<file path="src/rtl/pdm_pkg.sv">
// Shared constants for the pulse-density modulator: integrator width offsets,
// dither LFSR seed/taps and the RZ frame-phase encodings.
package pdm_pkg;

  localparam int I1W_OFFSET      = 2;
  localparam int I2W_OFFSET      = 4;
  localparam int MIN_ENA_SPACING = 3;

  localparam logic [15:0] LFSR_SEED = 16'hACE1;
  localparam logic [15:0] LFSR_TAPS = 16'hB400;

  typedef enum logic [1:0] {
    FC_START    = 2'd0,
    FC_MARK     = 2'd1,
    FC_HOLD     = 2'd2,
    FC_HOLD_SAT = 2'(MIN_ENA_SPACING)
  } fc_phase_e;

  // The frame counter only needs to resolve the first two phases, so it parks at 3.
  function automatic fc_phase_e fc_advance(input fc_phase_e fc);
    case (fc)
      FC_START: return FC_MARK;
      FC_MARK:  return FC_HOLD;
      default:  return FC_HOLD_SAT;
    endcase
  endfunction

endpackage

</file>
<file path="src/rtl/lfsr16.sv">
// 16-bit Fibonacci LFSR (taps 16,14,13,11) supplying a 3-bit signed dither.
// Only built when PDM_MOD_DITHER_EN is defined.
`ifdef PDM_MOD_DITHER_EN
module lfsr16
  import pdm_pkg::*;
(
  input  logic       clk,
  input  logic       reset,
  input  logic       ena,
  output logic [2:0] dither
);

  logic [15:0] state;

  always_ff @(posedge clk) begin
    if (reset) begin
      state <= LFSR_SEED;
    end else if (ena) begin
      state <= {state[14:0], ^(state & LFSR_TAPS)};
    end
  end

  assign dither = state[2:0];

endmodule
`endif

</file>
<file path="src/rtl/pdm_mod.sv">
// Parametrised first/second-order PDM with NRZ or edge-balanced RZ framing.
// Optional input dither is enabled by defining PDM_MOD_DITHER_EN.
module pdm_mod
  import pdm_pkg::*;
#(
  parameter int DW  = 16,
  parameter int I1W = DW + I1W_OFFSET,
  parameter int I2W = DW + I2W_OFFSET
) (
  input  logic                 clk,
  input  logic                 reset,
  input  logic                 ena,
  input  logic signed [DW-1:0] in,
  input  logic                 order2,
  input  logic                 rz,
  output logic                 pdm_p,
  output logic                 pdm_n,
  output logic                 clip
);

  localparam int S1W = I1W + 2;
  localparam int S2W = I2W + 2;

  localparam logic signed [S1W-1:0] HALF1  = {{(S1W-DW){1'b0}}, 1'b1, {(DW-1){1'b0}}};
  localparam logic signed [S2W-1:0] HALF2  = {{(S2W-DW){1'b0}}, 1'b1, {(DW-1){1'b0}}};
  localparam logic signed [I1W-1:0] I1_MAX = {1'b0, {(I1W-1){1'b1}}};
  localparam logic signed [I1W-1:0] I1_MIN = {1'b1, {(I1W-1){1'b0}}};
  localparam logic signed [I2W-1:0] I2_MAX = {1'b0, {(I2W-1){1'b1}}};
  localparam logic signed [I2W-1:0] I2_MIN = {1'b1, {(I2W-1){1'b0}}};

  logic                  q, q_nxt;
  logic [DW-1:0]         acc, acc_nxt;
  logic signed [I1W-1:0] i1, i1_nxt;
  logic signed [I2W-1:0] i2, i2_nxt;
  fc_phase_e             fc, fc_nxt;
  logic                  order_q, order_nxt;
  logic                  rz_q, rz_nxt;
  logic                  pdm_nxt;
  logic                  clip_nxt;

  logic signed [DW-1:0]  x;

`ifdef PDM_MOD_DITHER_EN
  localparam logic signed [DW-1:0] X_MAX = {1'b0, {(DW-1){1'b1}}};
  localparam logic signed [DW-1:0] X_MIN = {1'b1, {(DW-1){1'b0}}};

  logic [2:0]         dither;
  logic signed [DW:0] dsum;

  lfsr16 u_lfsr (
    .clk    (clk),
    .reset  (reset),
    .ena    (ena),
    .dither (dither)
  );

  // Dither is a signed -4..+3 offset; the sum clamps back into the sample range.
  always_comb begin
    dsum = {in[DW-1], in} + {{(DW-2){dither[2]}}, dither};
    x    = in;
    if (dsum[DW] != dsum[DW-1]) begin
      x = dsum[DW] ? X_MIN : X_MAX;
    end else begin
      x = dsum[DW-1:0];
    end
  end
`else
  assign x = in;
`endif

  logic [DW-1:0]         ob;
  logic [DW:0]           fo_sum;
  logic signed [S1W-1:0] y1, s1;
  logic signed [S2W-1:0] y2, s2;
  logic signed [I1W-1:0] i1_new;
  logic signed [I2W-1:0] i2_new;
  logic                  sat1, sat2;

  // Candidate updates for both orders; the feedback level y follows the previous q.
  always_comb begin
    ob     = {~x[DW-1], x[DW-2:0]};
    fo_sum = {1'b0, acc} + {1'b0, ob};

    y1     = q ? HALF1 : -HALF1;
    s1     = {{2{i1[I1W-1]}}, i1} + {{(S1W-DW){x[DW-1]}}, x} - y1;
    sat1   = !((&s1[S1W-1:I1W-1]) || !(|s1[S1W-1:I1W-1]));
    i1_new = sat1 ? (s1[S1W-1] ? I1_MIN : I1_MAX) : s1[I1W-1:0];

    y2     = q ? HALF2 : -HALF2;
    s2     = {{2{i2[I2W-1]}}, i2} + {{(S2W-I1W){i1_new[I1W-1]}}, i1_new} - y2;
    sat2   = !((&s2[S2W-1:I2W-1]) || !(|s2[S2W-1:I2W-1]));
    i2_new = sat2 ? (s2[S2W-1] ? I2_MIN : I2_MAX) : s2[I2W-1:0];
  end

  // Next-state logic: framing runs every cycle, an ena cycle restarts the frame.
  always_comb begin
    q_nxt     = q;
    acc_nxt   = acc;
    i1_nxt    = i1;
    i2_nxt    = i2;
    order_nxt = order_q;
    rz_nxt    = rz_q;
    clip_nxt  = 1'b0;
    fc_nxt    = fc_advance(fc);
    pdm_nxt   = pdm_p;

    if (rz_q) begin
      case (fc)
        FC_START: pdm_nxt = 1'b1;
        FC_MARK:  pdm_nxt = q;
        default:  pdm_nxt = pdm_p;
      endcase
    end else if (fc == FC_START) begin
      pdm_nxt = q;
    end

    if (ena) begin
      order_nxt = order2;
      rz_nxt    = rz;
      fc_nxt    = FC_START;

      if (order2 != order_q) begin
        q_nxt   = 1'b0;
        acc_nxt = '0;
        i1_nxt  = '0;
        i2_nxt  = '0;
      end else if (order2) begin
        i1_nxt   = i1_new;
        i2_nxt   = i2_new;
        q_nxt    = ~i2_new[I2W-1];
        clip_nxt = sat1 | sat2;
      end else begin
        acc_nxt = fo_sum[DW-1:0];
        q_nxt   = fo_sum[DW];
      end

      // A new frame under RZ always opens low, truncating any unfinished pattern.
      if (rz) begin
        pdm_nxt = 1'b0;
      end else if (fc == FC_START) begin
        pdm_nxt = q;
      end else begin
        pdm_nxt = pdm_p;
      end
    end
  end

  always_ff @(posedge clk) begin
    if (reset) begin
      q       <= 1'b0;
      acc     <= '0;
      i1      <= '0;
      i2      <= '0;
      fc      <= FC_START;
      order_q <= 1'b0;
      rz_q    <= 1'b0;
      pdm_p   <= 1'b0;
      pdm_n   <= 1'b1;
      clip    <= 1'b0;
    end else begin
      q       <= q_nxt;
      acc     <= acc_nxt;
      i1      <= i1_nxt;
      i2      <= i2_nxt;
      fc      <= fc_nxt;
      order_q <= order_nxt;
      rz_q    <= rz_nxt;
      pdm_p   <= pdm_nxt;
      pdm_n   <= ~pdm_nxt;
      clip    <= clip_nxt;
    end
  end

endmodule
</file>
<file path="config.mk">
export PLATFORM = ihp-sg13g2
export DESIGN_NAME = pdm_mod
export DESIGN_NICKNAME = d
export VERILOG_FILES = /design/src/rtl/pdm_pkg.sv /design/src/rtl/lfsr16.sv /design/src/rtl/pdm_mod.sv
export SDC_FILE = /design/constraint.sdc
export NUM_CORES = 1
export LEC_CHECK = 0
export BUFFER_PORTS_ARGS = -buffer_cell sg13g2_buf_4
export CORE_MARGIN = 22
export CORE_UTILIZATION = 35
export CTS_CLUSTER_DIAMETER = 30
export DETAILED_ROUTE_END_ITERATION = 10
export PLACE_DENSITY = 0.5
export RECOVER_POWER = 25
export SLEW_MARGIN = 20
export SYNTH_ARGS = -nofsm -noshare
export SYNTH_HDL_FRONTEND = slang
export SYNTH_SLANG_ARGS = --single-unit
</file>
<file path="constraint.sdc">
create_clock -name clk -period 8 [get_ports clk]
set_input_delay 1.2 -clock clk [delete_from_list [all_inputs] [get_ports clk]]
set_output_delay 1.2 -clock clk [all_outputs]
set_load 0.05 [all_outputs]
</file>
Word-level counts from Yosys, hierarchy flattened:

Index checks and enable logic that the tools add are counted.

* $mul: 0
* magnitude comparators: 0
* shift operators: 0
* eq/ne operators: 3
* div/mod/pow operators: 0
* add/subtract/negate cells: 5
* reduce and logical (&&, ||, !) cells: 16
* multiplexer cells: 20
* bitwise logic cells: 6

Operators by type and width (count)
* $mux 20: 5
* $mux 18: 4
* $mux 16: 2
* $mux 22: 1
* $sub 22x22->22: 1
* $add 20x18->21: 1
* $sub 20x20->20: 1
* $add 18x16->19: 1
* $add 16x16->17: 1
* $mux 1: 6
* $reduce_and 3->1: 2
* $reduce_or 3->1: 2
* $not 1->1: 5
* $logic_not 1->1: 4
* $pmux 2 s2: 1
* $reduce_and 2->1: 2
* $reduce_or 4->1: 1
* $eq 2x1->1 const B: 1
* $logic_not 2->1: 1
* $logic_or 1x1->1: 2
* $ne 2x1->1 const B: 1
* $pmux 1 s2: 1
* $reduce_bool 2->1: 1
* $reduce_or 2->1: 1
* 2 further kinds: 2

* output and inout port bits: 3
* RAM bits: 0
* memories: 0
* logic and storage cells: 60
* register bits after elaboration: 62
* memory bits (read-only): 0
* latch bits: 0
* input bits: 21

Logic depth before layout (Yosys ltp):

Gate-level depths: netlist (run 1).

* word-level depth: 15
* gate-level depth with buffers: 29
* depth with buffers taken out: 20

Least setup slack after synthesis (run 1):

No wires, ideal clock.

* path type: input to register
* start point: in in[0]
* end point: reg i2[0]
* library setup time: 0.121 ns
* stages: 27
* buffers on the path: 7
* data arrival time: 4.374 ns
* setup slack: 3.505 ns
* cells stage by stage: buf_4 nand2_2 a221oi_1 or3_1 buf_4 a221oi_1 buf_2 and4_1 nor3_2 mux2_1 a221oi_1 buf_2 and4_1 nand4_1 a21oi_2 nor4_2 o21ai_1 mux2_2 a221oi_1 nand3b_1 buf_4 a221oi_1 buf_4 nor2_2 buf_8 nand3_1 nand3_1

* word-level cells in the longest chain between the ends: 14

RTL lines
* start, declared: line pdm_mod.sv:13 `input logic signed [DW-1:0] in,`
* $add 18x16->19 *: line pdm_mod.sv:85 `s1 = {{2{i1[I1W-1]}}, i1} + {{(S1W-DW){x[DW-1]}}, x} - y1;`
* $sub 20x20->20 *: line pdm_mod.sv:85
* $reduce_or 3->1: line pdm_mod.sv:86 `sat1 = !((&s1[S1W-1:I1W-1]) || !(|s1[S1W-1:I1W-1]));`
* $logic_not 1->1: line pdm_mod.sv:86
* $logic_or 1x1->1: line pdm_mod.sv:86
* $mux 18 *: line pdm_mod.sv:87 `i1_new = sat1 ? (s1[S1W-1] ? I1_MIN : I1_MAX) : s1[I1W-1:0];`
* $add 20x18->21 *: line pdm_mod.sv:90 `s2 = {{2{i2[I2W-1]}}, i2} + {{(S2W-I1W){i1_new[I1W-1]}}, i1_new} - y2;`
* $sub 22x22->22 *: line pdm_mod.sv:90
* $reduce_or 3->1: line pdm_mod.sv:91 `sat2 = !((&s2[S2W-1:I2W-1]) || !(|s2[S2W-1:I2W-1]));`
* $logic_not 1->1: line pdm_mod.sv:91
* $logic_or 1x1->1: line pdm_mod.sv:91
* $mux 20 *: line pdm_mod.sv:92 `i2_new = sat2 ? (s2[S2W-1] ? I2_MIN : I2_MAX) : s2[I2W-1:0];`
* $mux 20 *: line pdm_mod.sv:127 `end else if (order2) begin`
* $mux 20 *: line pdm_mod.sv:122 `if (order2 != order_q) begin`
* end signal, assigned: line pdm_mod.sv:164 `i2 <= i2_nxt;`
* end, declared: line pdm_mod.sv:34 `logic signed [I2W-1:0] i2, i2_nxt;`

Every way passes the cells marked *; elsewhere a longest branch is shown, timed or not. The select of a mux whose other input is x is not followed.
A chain may end at the register's enable or synchronous reset.

Final worst setup path (run 1):

* start point: in in[2]
* end point: reg i2[15]

The elaborated chain is that of the path after synthesis.

==> results of run 1 <==
[final timing paths]
check	startpoint	slack, ps	cells past startpoint	endpoint
hold reg to reg	acc[2]$_SDFFE_PP0P_	320	2	acc[2]$_SDFFE_PP0P_
setup / recovery	in[2]	2090	24	i2[15]$_SDFFE_PP0P_
setup reg to reg	i1[0]$_SDFFE_PP0P_	2890	22	i2[15]$_SDFFE_PP0P_
hold / removal	acc[2]$_SDFFE_PP0P_	320	2	acc[2]$_SDFFE_PP0P_
[worst max-delay path: cells and delay by family]
family                 cells  cell delay, ps
AO/OA/AOI/OAI              9            2190
XOR/XNOR                   1             170
buffers and inverters      4             610
multiplexers               1             230
AND/OR/NAND/NOR            9            1680
[state kept, by name (all words and copies together) (netlist names)]
| signal | flops |
|---|---|
| clip | 1 |
| rz_q | 1 |
| q | 1 |
| acc | 16 |
| pdm_p | 1 |
| pdm_n | 1 |
| fc | 2 |
| i1 | 18 |
| order_q | 1 |
| i2 | 20 |
[power by group through the flow]
stage | Clock, mW | Sequential (mW) | Combinational (mW)
4_1_cts | 0.438 | 0.435 | 0.128
6_report | 0.431 | 0.435 | 0.128
3_5_place_dp | 0 | 0.438 | 0.128
2_1_floorplan | 0 | 0.436 | 0.100
5_1_grt | 0.453 | 0.435 | 0.144
3_3_place_gp | 0 | 0.439 | 0.128
[per-layer routing]
layer | global-route usage | vias to the layer above | routed length, um
Metal1 | - | 4040 | -
Metal3 | 0.126 | 155 | 15000
Metal5 | 0 | - | 39
Metal4 | 0 | 7 | 876
Metal2 | 0.170 | 3524 | 15600
[layout make-up]
cell class / count / area (um^2) / share of cell area
timing repair buffer: 81 / 726 / 0.0506
multi-input combinational: 913 / 9100 / 0.635
tie: 62 / 450 / 0.0314
clock buffer: 17 / 749 / 0.0523
clock inverter: 2 / 10.9 / 0.000759
inverter: 49 / 267 / 0.0186
sequential: 62 / 3040 / 0.212
[kinds of logic after synthesis]
| family | count (synthesis) | share of synthesized area |
|---|---|---|
| and+or+nand+nor | 546 | 0.365 |
| AOI/OAI and AO/OA | 292 | 0.226 |
| buffers and inverters | 156 | 0.0965 |
| DFF | 62 | 0.226 |
| xor gates and xnor gates | 56 | 0.0605 |
| muxes | 19 | 0.0258 |
| other | 1 | 0.000540 |
[Yosys cell counts, types with 4 or more instances]
cell type / n
sg13g2_buf_2: 17
sg13g2_xor2_1: 11
sg13g2_nand3b_1: 7
sg13g2_or3_1: 19
sg13g2_nor3_1: 40
sg13g2_nand3_1: 52
sg13g2_a221oi_1: 41
sg13g2_nand2_1: 123
sg13g2_nor2b_1: 17
sg13g2_a21oi_2: 5
sg13g2_a21o_1: 21
sg13g2_o21ai_1: 103
sg13g2_nor2_2: 7
sg13g2_buf_1: 63
sg13g2_mux2_1: 18
sg13g2_nor4_1: 17
sg13g2_xnor2_1: 45
sg13g2_nor2_1: 117
sg13g2_dfrbpq_1: 62
sg13g2_nor3_2: 4
sg13g2_inv_1: 49
sg13g2_a21oi_1: 87
sg13g2_or2_1: 15
sg13g2_or4_1: 5
sg13g2_and3_1: 15
sg13g2_and4_1: 12
sg13g2_nand2b_1: 29
sg13g2_and2_1: 40
sg13g2_a22oi_1: 35
sg13g2_buf_4: 24
sg13g2_nand4_1: 20
==> results.txt, run 1 <==
- Drt first pass iters: 5
* Crit path kind: in2reg
- # nets final: 1207
* Clock sink count: 62
* Commonest cells after routing, fill and taps aside: sg13g2_nand2_1 (123), sg13g2_nor2_1 (117), sg13g2_o21ai_1 (103)
- Adding up every negative setup slack in the final design gives 0 ps.
- CP arrival: 6090 ps
- In this run, CTS created clock tree buffers numbering 17.
- DP Cell Count: between 1000 and 1500
- Dominant synthesized flop cell: sg13g2_dfrbpq_1
* Final max-slew violation count: 0
- The internal portion of the total power is 776 uW.
- Fraction of layout instances using a drive strength above 1: 0.0497
- Entering global routing, the biggest net connects 17 pins.
- Tap insertion was completed with 0 tapcells.
- Minimum clock period after layout: around 5900 ps
* Most frequent standard cell in the layout excluding fill and tap cells: sg13g2_nand2_1
* Cell at the root of the clock tree: sg13g2_buf_8
* Global route overflow: 0
* Total global-route track usage: 0.0729
- For this run, the number of Yosys warnings is 1.
- Detailed placer's ending HPWL: 25.6 mm
- IR analysis of the VDD net gives a maximum drop of 4.44 mV.
- Area of the mapped netlist: about 13000 um^2
* Final hold slack: roughly 320 ps
- The initial utilization of the core area, before any placement, comes to 0.356.
* Post-Synthesis Cells: 1132
- CTS Hold Buffers Added: 0
* Iteration-0 DRC count of the detailed router: 355
- Final instance area: 14300 um^2
* CTS tree: done
- Once routing completed, OpenROAD measured the worst setup slack at ~2100 ps.
* Antenna violations before repair: 0
- Count of non-filler cells in the finished layout: 1186
- Setup repair after global routing missed its margin: false
- Post-detailed-routing wire length: 31.5 mm
- Worst-case clock skew: 9.08 ps
- H-tree depth reported by CTS: 4
- Via count of the routed design: 7726
- Port-buffer cells: 23
* Area contributors post-synth: sg13g2_dfrbpq_1 (23%), sg13g2_o21ai_1 (7.0%), sg13g2_nand2_1 (6.6%)
* Number of I/O pins: 24
- Number of vias per cell: 6.51
- Die width: 240 um
* Number of global-route vias before repair: 7699
* Number of max-cap violations: 0
* Critical path capture point type: flop
* Final weighted congestion in routability-driven placement: just under 0.5
* Worst path cell trace: buf_4, buf_1, nand2_1, a221oi_1, or3_1, a221oi_1, buf_1, a21oi_1, nor3_2, mux2_1, a221oi_1, and4_1, nand4_1, a21oi_2, nor3_2, a221oi_1, xnor2_1, nand2_1, nand3b_1, a221oi_1, nor2_2, buf_1, a221oi_1, o21ai_1
- Of the total power, registers draw 0.438.
- Of the total power, the share spent switching nets is 0.218.
- Routed wire per std cell: 26.5 um
- In this run the worst hold path is classified as reg2reg.
* Number of filler cells placed in the layout: between 2000 and 3000
- Relative to the synthesized area, the layout overhead comes to 6.68%.
* Clock power share: 0.434
* Final worst path period share: 0.739
- For this design the total switching power over the nets is 216 uW.
- Clock-pin slew was measured on the worst setup and hold paths at 30 ps.
- After floorplanning, the core was divided into between 50 and 60 placement rows.
- The first global-routing pass estimated 49.0 mm of wire.
* Placed inst area: 13600 um^2
- In this run the post-CTS setup repair buffer count came out at 0.
* Pre-CTS WS: 1800 ps
* Leakage power: 1510 nW
- At the pin with the least slew margin, the transition time is 632 ps.
- In this run, post-CTS repair resized a total of 0 instances.
* Syn_area_per_cell: 11.9 um^2
* Cell type with the largest total area after synthesis: sg13g2_dfrbpq_1
- Run status: complete, but fails checks
- Combinational fraction of design power: 0.129
* Slew Limit Headroom: 0.748
- Crit path max-delay cell type: sg13g2_a221oi_1
- Core box area: approximately 38000 um^2
- At the later pin of the worst-skew pair, clock insertion delay measures 310 ps.
- Power, Total: roughly 990 uW
- Counting flops and latches in the post-synthesis netlist gives 62.
- CP startpoint kind: input pin
* Residual DRC count: 0
- The final reports fail on max-fanout violations.
- Portion of synthesized cell area occupied by the leading cell type: 0.226
- Pins over their fanout limit: 1
* Final count of negative-setup-slack endpoints: 0
- Post-route core utilization: 0.380
- Count of different cell masters after synthesis: 38
* CP max stage delay: 540 ps
* Final hold violation count: 0
- In this run the power density over the cells is ~70 nW/um^2.
- Most Frequent Cell on Critical Path: sg13g2_a221oi_1
- The floorplan step defined a die boundary enclosing 57600 um^2.
- The number of antenna diodes in the final layout is 0.
* Maximum count of clock buffers along a single path: 2
* Max Freq: 0.169 GHz
* Vert. Die Dim: 240 um
- The detail route stage leaves a number of antenna-violating nets equal to 0.
* Critical Path Fanout Max: 8
- For the worst setup path, the data required time is 8180 ps.
* Sequential fraction of the synthesis area: 0.226
Note: power is estimated with default switching activity, not from simulation.
==> run 2, diff against run 1 <==
--- a/config.mk
+++ b/config.mk
@@ -5,12 +5,13 @@
 export SDC_FILE = /design/constraint.sdc
 export NUM_CORES = 1
 export LEC_CHECK = 0
+export ABC_AREA = 1
 export BUFFER_PORTS_ARGS = -buffer_cell sg13g2_buf_4
 export CORE_MARGIN = 22
 export CORE_UTILIZATION = 35
 export CTS_CLUSTER_DIAMETER = 30
 export DETAILED_ROUTE_END_ITERATION = 10
-export PLACE_DENSITY = 0.5
+export PLACE_DENSITY = 0.53
 export RECOVER_POWER = 25
 export SLEW_MARGIN = 20
 export SYNTH_ARGS = -nofsm -noshare
==> constraint.sdc (replaced) <==
create_clock -name clk -period 5 [get_ports clk]
set_input_delay 0.75 -clock clk [delete_from_list [all_inputs] [get_ports clk]]
set_output_delay 0.75 -clock clk [all_outputs]
set_load 0.05 [all_outputs]
==> results.txt, run 2 <==
- Largest registers in the final layout: i2 (20), i1 (18), acc (16)
- The number of buffers created by CTS is 17 (unchanged).
- The worst-skew pair later-pin latency came to 300 ps (about the same).
- Cell count of the worst reg-to-reg path: 55 (+150%)
- Placed inst area: 10800 um^2 (-21%)
- The worst IR drop on VDD is 4.81 mV (+8.3%).
* Number of I/O pins: 24 (unchanged)
* Layout-stage area growth over the synthesis result: 27.2%
- Number of tap instances: 0 (unchanged)
* Syn_area_per_cell: 11.6 um^2 (-2.0%)
- Most common cell in the netlist: sg13g2_nand2_1
- The number of vias per cell after detailed routing was 5.23 (-20%).
* Data required time of the worst path: 5170 ps (-3010 ps)
- Power, Total: 1.67 mW (+68%)
- Crit path max-delay cell type: sg13g2_o21ai_1
- The worst relative slew slack was 0.832 (+0.0838).
* Run status: complete, but fails checks
- The H-tree depth was 4 (unchanged).
- Global-route wire length before repair: 28.8 mm (-41%)
- In the layout the commonest cells are sg13g2_nand2_1 (153), sg13g2_buf_1 (120), sg13g2_nor2_1 (106).
- For this run, the leading register cell type out of synthesis is sg13g2_dfrbpq_1.
* Critical hold path startpoint: acc[0]$_SDFFE_PP0P_
- Clock input transition at the sequential cells of the worst setup and hold paths: 30 ps (about the same)
- Setup repair after global routing missed its margin: true
- The final cell area excluding filler cells was 12000 um^2 (-16%).
- The path with the worst hold slack has its endpoint at acc[0]$_SDFFE_PP0P_.
- The mean routed wirelength per cell came to 18.2 um (-32%).
- Hold Path Class: reg2reg
- Residual DRC count: 0 (unchanged)
* Die width: 208 um (-13%)
- Reg2Reg Capture Point: i2[15]$_SDFFE_PP0P_
- ANT cells: 0 (unchanged)
* Detailed placer's ending HPWL: 14.5 mm (-43%)
- Count of different cell masters after synthesis: 28 (-26%)
- Row count: 43 (-16%)
- TritonCTS built the clock tree.
- Of the available clock period, the critical path in the final layout requires 0.969.
- Worst Hold Depth: 2 (unchanged)
- Final count of negative-setup-slack endpoints: 0 (unchanged)
* Metal2 wire length: 9.84 mm (-37%)
* Area of the mapped netlist: 9420 um^2 (-30%)
* Most flops, register: i2
- Pins over their fanout limit: 1 (unchanged)
* Transition time of the tightest slew-check pin: 422 ps (-210 ps)
- The logic depth of the worst setup path including buffers is 56 (+130%).
* Violated checks: max-fanout violations
* Die Outline Area: 43300 um^2 (-25%)
* Maximum count of clock buffers along a single path: 2 (unchanged)
* Antenna-violating nets left: 0 (unchanged)
- CP startpoint kind: input pin
* Critical path capture point type: flop
- The count of placed standard cells including taps is 974 (-17%).
* Via count of the routed design: 5322 (-31%)
* # nets final: 1039 (-14%)
- Synthesized flop and latch total: 62 (unchanged)
* Sequential fraction of the synthesis area: 0.322 (+0.0963)
* Worst reg2reg setup slack: 440 ps (-2450 ps)
- Clock sink count: 62 (unchanged)
- Most frequent standard cell in the layout excluding fill and tap cells: sg13g2_nand2_1
* Pwr per Cell Area: 139 nW/um^2 (+100%)
- The instance count of the mapped netlist came to 810 (-28%).
- The area share of the largest cell type after synthesis came to 0.322 (+0.0963).
- The initial core utilization is 0.354 (-0.00179).
- Number of max-cap violations: 0 (unchanged)
* Commonest cells post-synth: sg13g2_nand2_1 (165), sg13g2_nor2_1 (119), sg13g2_inv_1 (94)
- Drt first pass iters: 5 (unchanged)
* CP arrival: 5020 ps (-1070 ps)
* Cell type with the largest total area after synthesis: sg13g2_dfrbpq_1
- Final max-slew violation count: 0 (unchanged)
- Leakage power: 964 nW (-36%)
- The flip-flop count of the largest register, all copies and words added came to 20 (unchanged).
* Final hold slack: 283 ps (-33.5 ps)
- Metal4 Wirelength: 517 um (-41%)
- The via count of the first global-routing pass is 5231 (-32%).
* Worst-case clock skew: 7.24 ps (-1.83 ps)
- CTS Hold Buffers Added: 0 (unchanged)
- The final estimated routing congestion in global placement was 0.467 (-2.9%).
- The most numerous cell type found on the critical path is sg13g2_nand2_2.
- Vert. Die Dim: 208 um (-13%)
* Total global-route track usage: 0.0579 (-0.0150)
- The wire length on Metal3 is 8.12 mm (-46%).
* Core box area: 26600 um^2 (-30%)
- Post-detailed-routing wire length: 18.5 mm (-41%)
- Fraction of layout instances using a drive strength above 1: 0.139 (+0.0888)
- Pre-CTS WS: -150 ps (-1950 ps)
* Area contributors post-synth: sg13g2_dfrbpq_1 (32%), sg13g2_nand2_1 (13%), sg13g2_nor2_1 (9.2%)
- Worst setup slack after layout: 153 ps (-1940 ps)
* Largest delay share family, worst path: simple AND/OR/NAND/NOR gates
- The total buffers and inverters traversed by the critical path is 7 (+3).
* Max Freq: 0.206 GHz
- The initial antenna violation count came to 0 (unchanged).
* Cell at the root of the clock tree: sg13g2_buf_8
- The total congestion overflow is 0 (unchanged).
- The total of buffers placed on input and output ports is 23 (unchanged).
- The post-layout instance count excluding filler cells was 1018 (-14%).
- The clock period could shrink to between 4000 and 5000 ps.
- The biggest fanout along the worst timing path came to 8 (unchanged).
- Final hold violation count: 0 (unchanged)
* Iteration-0 DRC count of the detailed router: 196 (-45%)
- Warnings from Yosys: 1 (unchanged)
- In this run the critical register-to-register path is launched from i1[0]$_SDFFE_PP0P_.
- Crit path kind: in2reg
* Pin count of the biggest net entering global routing: 17 (unchanged)
* CP max stage delay: 150 ps (-390 ps)
run 2: changes by cell type in the layout (fill, tap and decap cells not counted), sizes merged, moves of 20 or more:
cell	delta
buf	+74
xnor2	-31
a221oi	-41
nand2	+78
and2	-38
nand3	+26
nor3	-41
o21ai	-81
a21oi	-20
inv	+45
run 2: logic make-up after synthesis:
kind of cell              count (synthesis)  synth area share
xor gates and xnor gates                 31            0.0478
DFF                                      62             0.322
buffers and inverters                   120            0.0851
and+or+nand+nor                         478             0.419
AOI/OAI and AO/OA                       118             0.125
other                                     1          0.000770
run 2: routing by layer:
metal,share of wire,track usage,vias to the layer above
Metal5,0,0,-
Metal4,0.028,0,0
Metal3,0.44,0.0953,89
Metal2,0.53,0.141,2261
Metal1,-,-,2972
run 2: through the flow:
stage          TNS (ps)   util
2_1_floorplan         0      -
3_3_place_gp      -1160  0.406
3_5_place_dp      -2250  0.406
4_1_cts               0  0.435
5_1_grt           -7890  0.451
6_report              0  0.451
run 2: cell type report:
cell class,instances,area (um^2)
multi-input combinational,627,5720
tie,62,450
inverter,94,515
timing repair buffer,154,1500
sequential,62,3040
clock buffer,17,749
fill,1742,14600
clock inverter,2,10.9
run 2: power by group:
| group | total [mW] | switching (mW) | internal, mW |
|---|---|---|---|
| clock network | 0.672 | 0.192 | 0.479 |
| registers | 0.697 | 0.00610 | 0.691 |
| logic | 0.302 | 0.173 | 0.130 |
run 2: how the worst max path moves through the flow:
stage / from / to / slack, ps
global placement: in[0] / i2[7]$_SDFFE_PP0P_ / -90
global route: in[0] / i2[6]$_SDFFE_PP0P_ / -380
finish: in[0] / i2[15]$_SDFFE_PP0P_ / 150
CTS: in[0] / i2[7]$_SDFFE_PP0P_ / 140
floorplan: in[0] / i2[10]$_SDFFE_PP0P_ / 450
detailed placement: in[0] / i2[7]$_SDFFE_PP0P_ / -150
run 2: timing repair:
item,in CTS,in global routing
gates resized for setup,0,49
setup buffers,0,25
endpoints found under the setup margin,0,22
run 2: tightest hold or removal path: stages, from the launching register on:
cell and delay, ps:
sg13g2_dfrbpq_1 170, sg13g2_a21oi_1 50, sg13g2_nor2b_1 30
==> run 3, diff against run 2 <==
--- a/config.mk
+++ b/config.mk
@@ -13,6 +13,7 @@
 export DETAILED_ROUTE_END_ITERATION = 10
 export PLACE_DENSITY = 0.53
 export RECOVER_POWER = 25
+export REMOVE_ABC_BUFFERS = 1
 export SLEW_MARGIN = 20
 export SYNTH_ARGS = -nofsm -noshare
 export SYNTH_HDL_FRONTEND = slang
==> results.txt, run 3 (same netlist as run 2, synthesis figures left out) <==
- Vert. Die Dim: 208 um (unchanged)
* Number of max-cap violations: 0 (unchanged)
- The final reports fail on max-fanout violations.
* ANT cells: 0 (unchanged)
- Run status: complete, but fails checks
- The static leakage came to 977 nW (+1.4%).
* Final hold slack: 285 ps (+1.26 ps)
- The total congestion overflow was 0 (unchanged).
- Pin count of the biggest net entering global routing: 17 (unchanged)
* Max Freq: 0.207 GHz (+0.17%)
* Largest registers in the final layout: i2 (20), i1 (18), acc (16)
* Clock latency reported for the late side of the worst-skew pair: 300 ps (about the same)
- Power, Total: 1.65 mW (-1.1%)
* Transition time of the tightest slew-check pin: 620 ps (+198 ps)
- CP startpoint: in[0]
- Ranked by flip-flop count, first place goes to i2.
- Global-route wire length before repair: 30.3 mm (+5.3%)
* Core box area: 26600 um^2 (unchanged)
* Relative contribution of sequential cells to total power: 0.422 (+0.005)
* Slew Limit Headroom: 0.753 (-0.0790)
* Final worst path period share: 0.968 (-0.00161)
- The max-fanout violation count was 1 (unchanged).
- Clock sink count: 62 (unchanged)
* Effective utilization at floorplan: 0.354 (unchanged)
- The final estimated routing congestion in global placement was 0.469 (+0.54%).
- The setup path with the least slack is of type in2reg.
- Data required time of the worst path: 5170 ps (about the same)
* Die Outline Area: 43300 um^2 (unchanged)
- Switching part of the total: 0.219 (-0.00319)
- CTS Hold Buffers Added: 0 (unchanged)
* Critical hold path startpoint: acc[0]$_SDFFE_PP0P_
* Clock power share: 0.404 (+0.002)
- Final hold violation count: 0 (unchanged)
* Number of I/O pins: 24 (unchanged)
- The number of vias per cell after detailed routing was 5.20 (-0.50%).
- Drt first pass iters: 4 (-1)
- The worst IR drop on VDD is 3.63 mV (-24%).
- The setup clock skew after layout came to 7.68 ps (+0.435 ps).
- The number of max-slew violations in the final report was 0 (unchanged).
- TritonCTS built the clock tree.
- Antenna violations before repair: 0 (unchanged)
- Final count of negative-setup-slack endpoints: 0 (unchanged)
- Combinational fraction of design power: 0.174 (-0.007)
- The cell that appears most often on the critical path is sg13g2_nand2_2.
* CP max stage delay: 150 ps (about the same)
* Cell at the root of the clock tree: sg13g2_buf_8
* Commonest cells after routing, fill and taps aside: sg13g2_nand2_1 (157), sg13g2_nor2_1 (106), sg13g2_inv_1 (95), sg13g2_buf_1 (95), sg13g2_nand3_1 (78)
* Critical Path Fanout Max: 7 (-1)
* CP arrival: 5010 ps (about the same)
- Residual DRC count: 0 (unchanged)
- Critical path capture point type: flop
- Relative to the synthesized area, the layout overhead comes to 24.5%.
* Maximum count of clock buffers along a single path: 2 (unchanged)
- Number of tap instances: 0 (unchanged)
- Worst reg2reg startpoint: i1[0]$_SDFFE_PP0P_
- Row count: 43 (unchanged)
- The placed wire-length estimate came to 15.1 mm (+3.7%).
* H-tree depth reported by CTS: 4 (unchanged)
- Total global-route track usage: 0.0609 (+0.00296)
- The power density over the cells is 141 nW/um^2 (+1.1%).
- Iteration-0 DRC count of the detailed router: 167 (-15%)
- Hold Path Class: reg2reg
- The final wirelength was 18.8 mm (+1.6%).
- Fraction of layout instances using a drive strength above 1: 0.136 (-0.00283)
* Die width: 208 um (unchanged)
- Most frequent standard cell in the layout excluding fill and tap cells: sg13g2_nand2_1
- The internal portion of total power was 1.29 mW (-0.70%).
* TritonCTS Buffers: 17 (unchanged)
- # nets final: 1016 (-2.2%)
- Power dissipated by switching net loads: 362 uW (-2.5%)
- Minimum clock period after layout: 4840 ps (-8.05 ps)
* Antenna-violating nets left: 0 (unchanged)
* Port-buffer cells: 23 (unchanged)
- The clock-pin slew on the worst setup and hold paths was 30 ps (about the same).
- Routed wire per std cell: 18.9 um (+4.0%)
- Number of global-route vias before repair: 5274 (+0.82%)
- CP startpoint kind: input pin
- The total vias in the final route came to 5176 (-2.7%).
- The flip-flop count of the largest register, all copies and words added was 20 (unchanged).
- Setup repair after global routing missed its margin: true
- Crit path max-delay cell type: sg13g2_nand3_1
run 3: per-stage QoR:
stage / std cells / util / worst slack [ps] / setup TNS (ps) / cell area (um^2)
6_report: 995 / 0.441 / 161 / 0 / 11700
5_1_grt: 995 / 0.441 / -394 / -7320 / 11700
4_1_cts: 979 / 0.428 / 152 / 0 / 11400
3_5_place_dp: 960 / 0.400 / -116 / -1910 / 10600
3_3_place_gp: 960 / 0.400 / -107 / -1420 / 10600
2_1_floorplan: 845 / - / -2.42 / -14.3 / 9580
run 3: final timing paths:
path	endpoint	slack [ps]	cells after the start
min	acc[0]$_SDFFE_PP0P_	280	2
min reg2reg	acc[0]$_SDFFE_PP0P_	280	2
max	i2[7]$_SDFFE_PP0P_	160	54
max reg2reg	i2[7]$_SDFFE_PP0P_	440	53
run 3: power by group through the flow:
| stage | Sequential [mW] | Combinational (mW) | Clock, mW |
|---|---|---|---|
| after global routing | 0.698 | 0.325 | 0.704 |
| after detailed placement | 0.703 | 0.270 | 0 |
| after global placement | 0.703 | 0.272 | 0 |
| final | 0.697 | 0.288 | 0.668 |
| after CTS | 0.697 | 0.272 | 0.681 |
| after floorplan | 0.703 | 0.173 | 0 |
run 3: timing repair:
item / 4_1_cts / 5_1_grt
resized for setup: 0 / 45
setup endpoints to repair: 0 / 22
setup buffers: 0 / 18
run 3: cell type report:
| type | count | area, um^2 |
|---|---|---|
| Clock buffer | 17 | 749 |
| Clock inverter | 2 | 10.9 |
| Fill cell | 1737 | 14900 |
| Inverter | 94 | 513 |
| Multi-Input combinational cell | 627 | 5690 |
| Sequential cell | 62 | 3040 |
| Tie cell | 62 | 450 |
| Timing Repair Buffer | 131 | 1270 |
run 3: routing by layer:
metal   vias to the layer above  routed length [um]  GRT usage
Metal5                        -                   0          0
Metal4                        0                 187          0
Metal3                       34                8640      0.106
Metal2                     2207                9960      0.142
Metal1                     2935                   -          -
run 3: worst max-delay path: cells and delay by family:
| kind | cells | cell delay, ps |
|---|---|---|
| AOI/OAI and AO/OA | 4 | 400 |
| buffers and inverters | 6 | 520 |
| xor gates and xnor gates | 2 | 220 |
| and+or+nand+nor | 42 | 3140 |
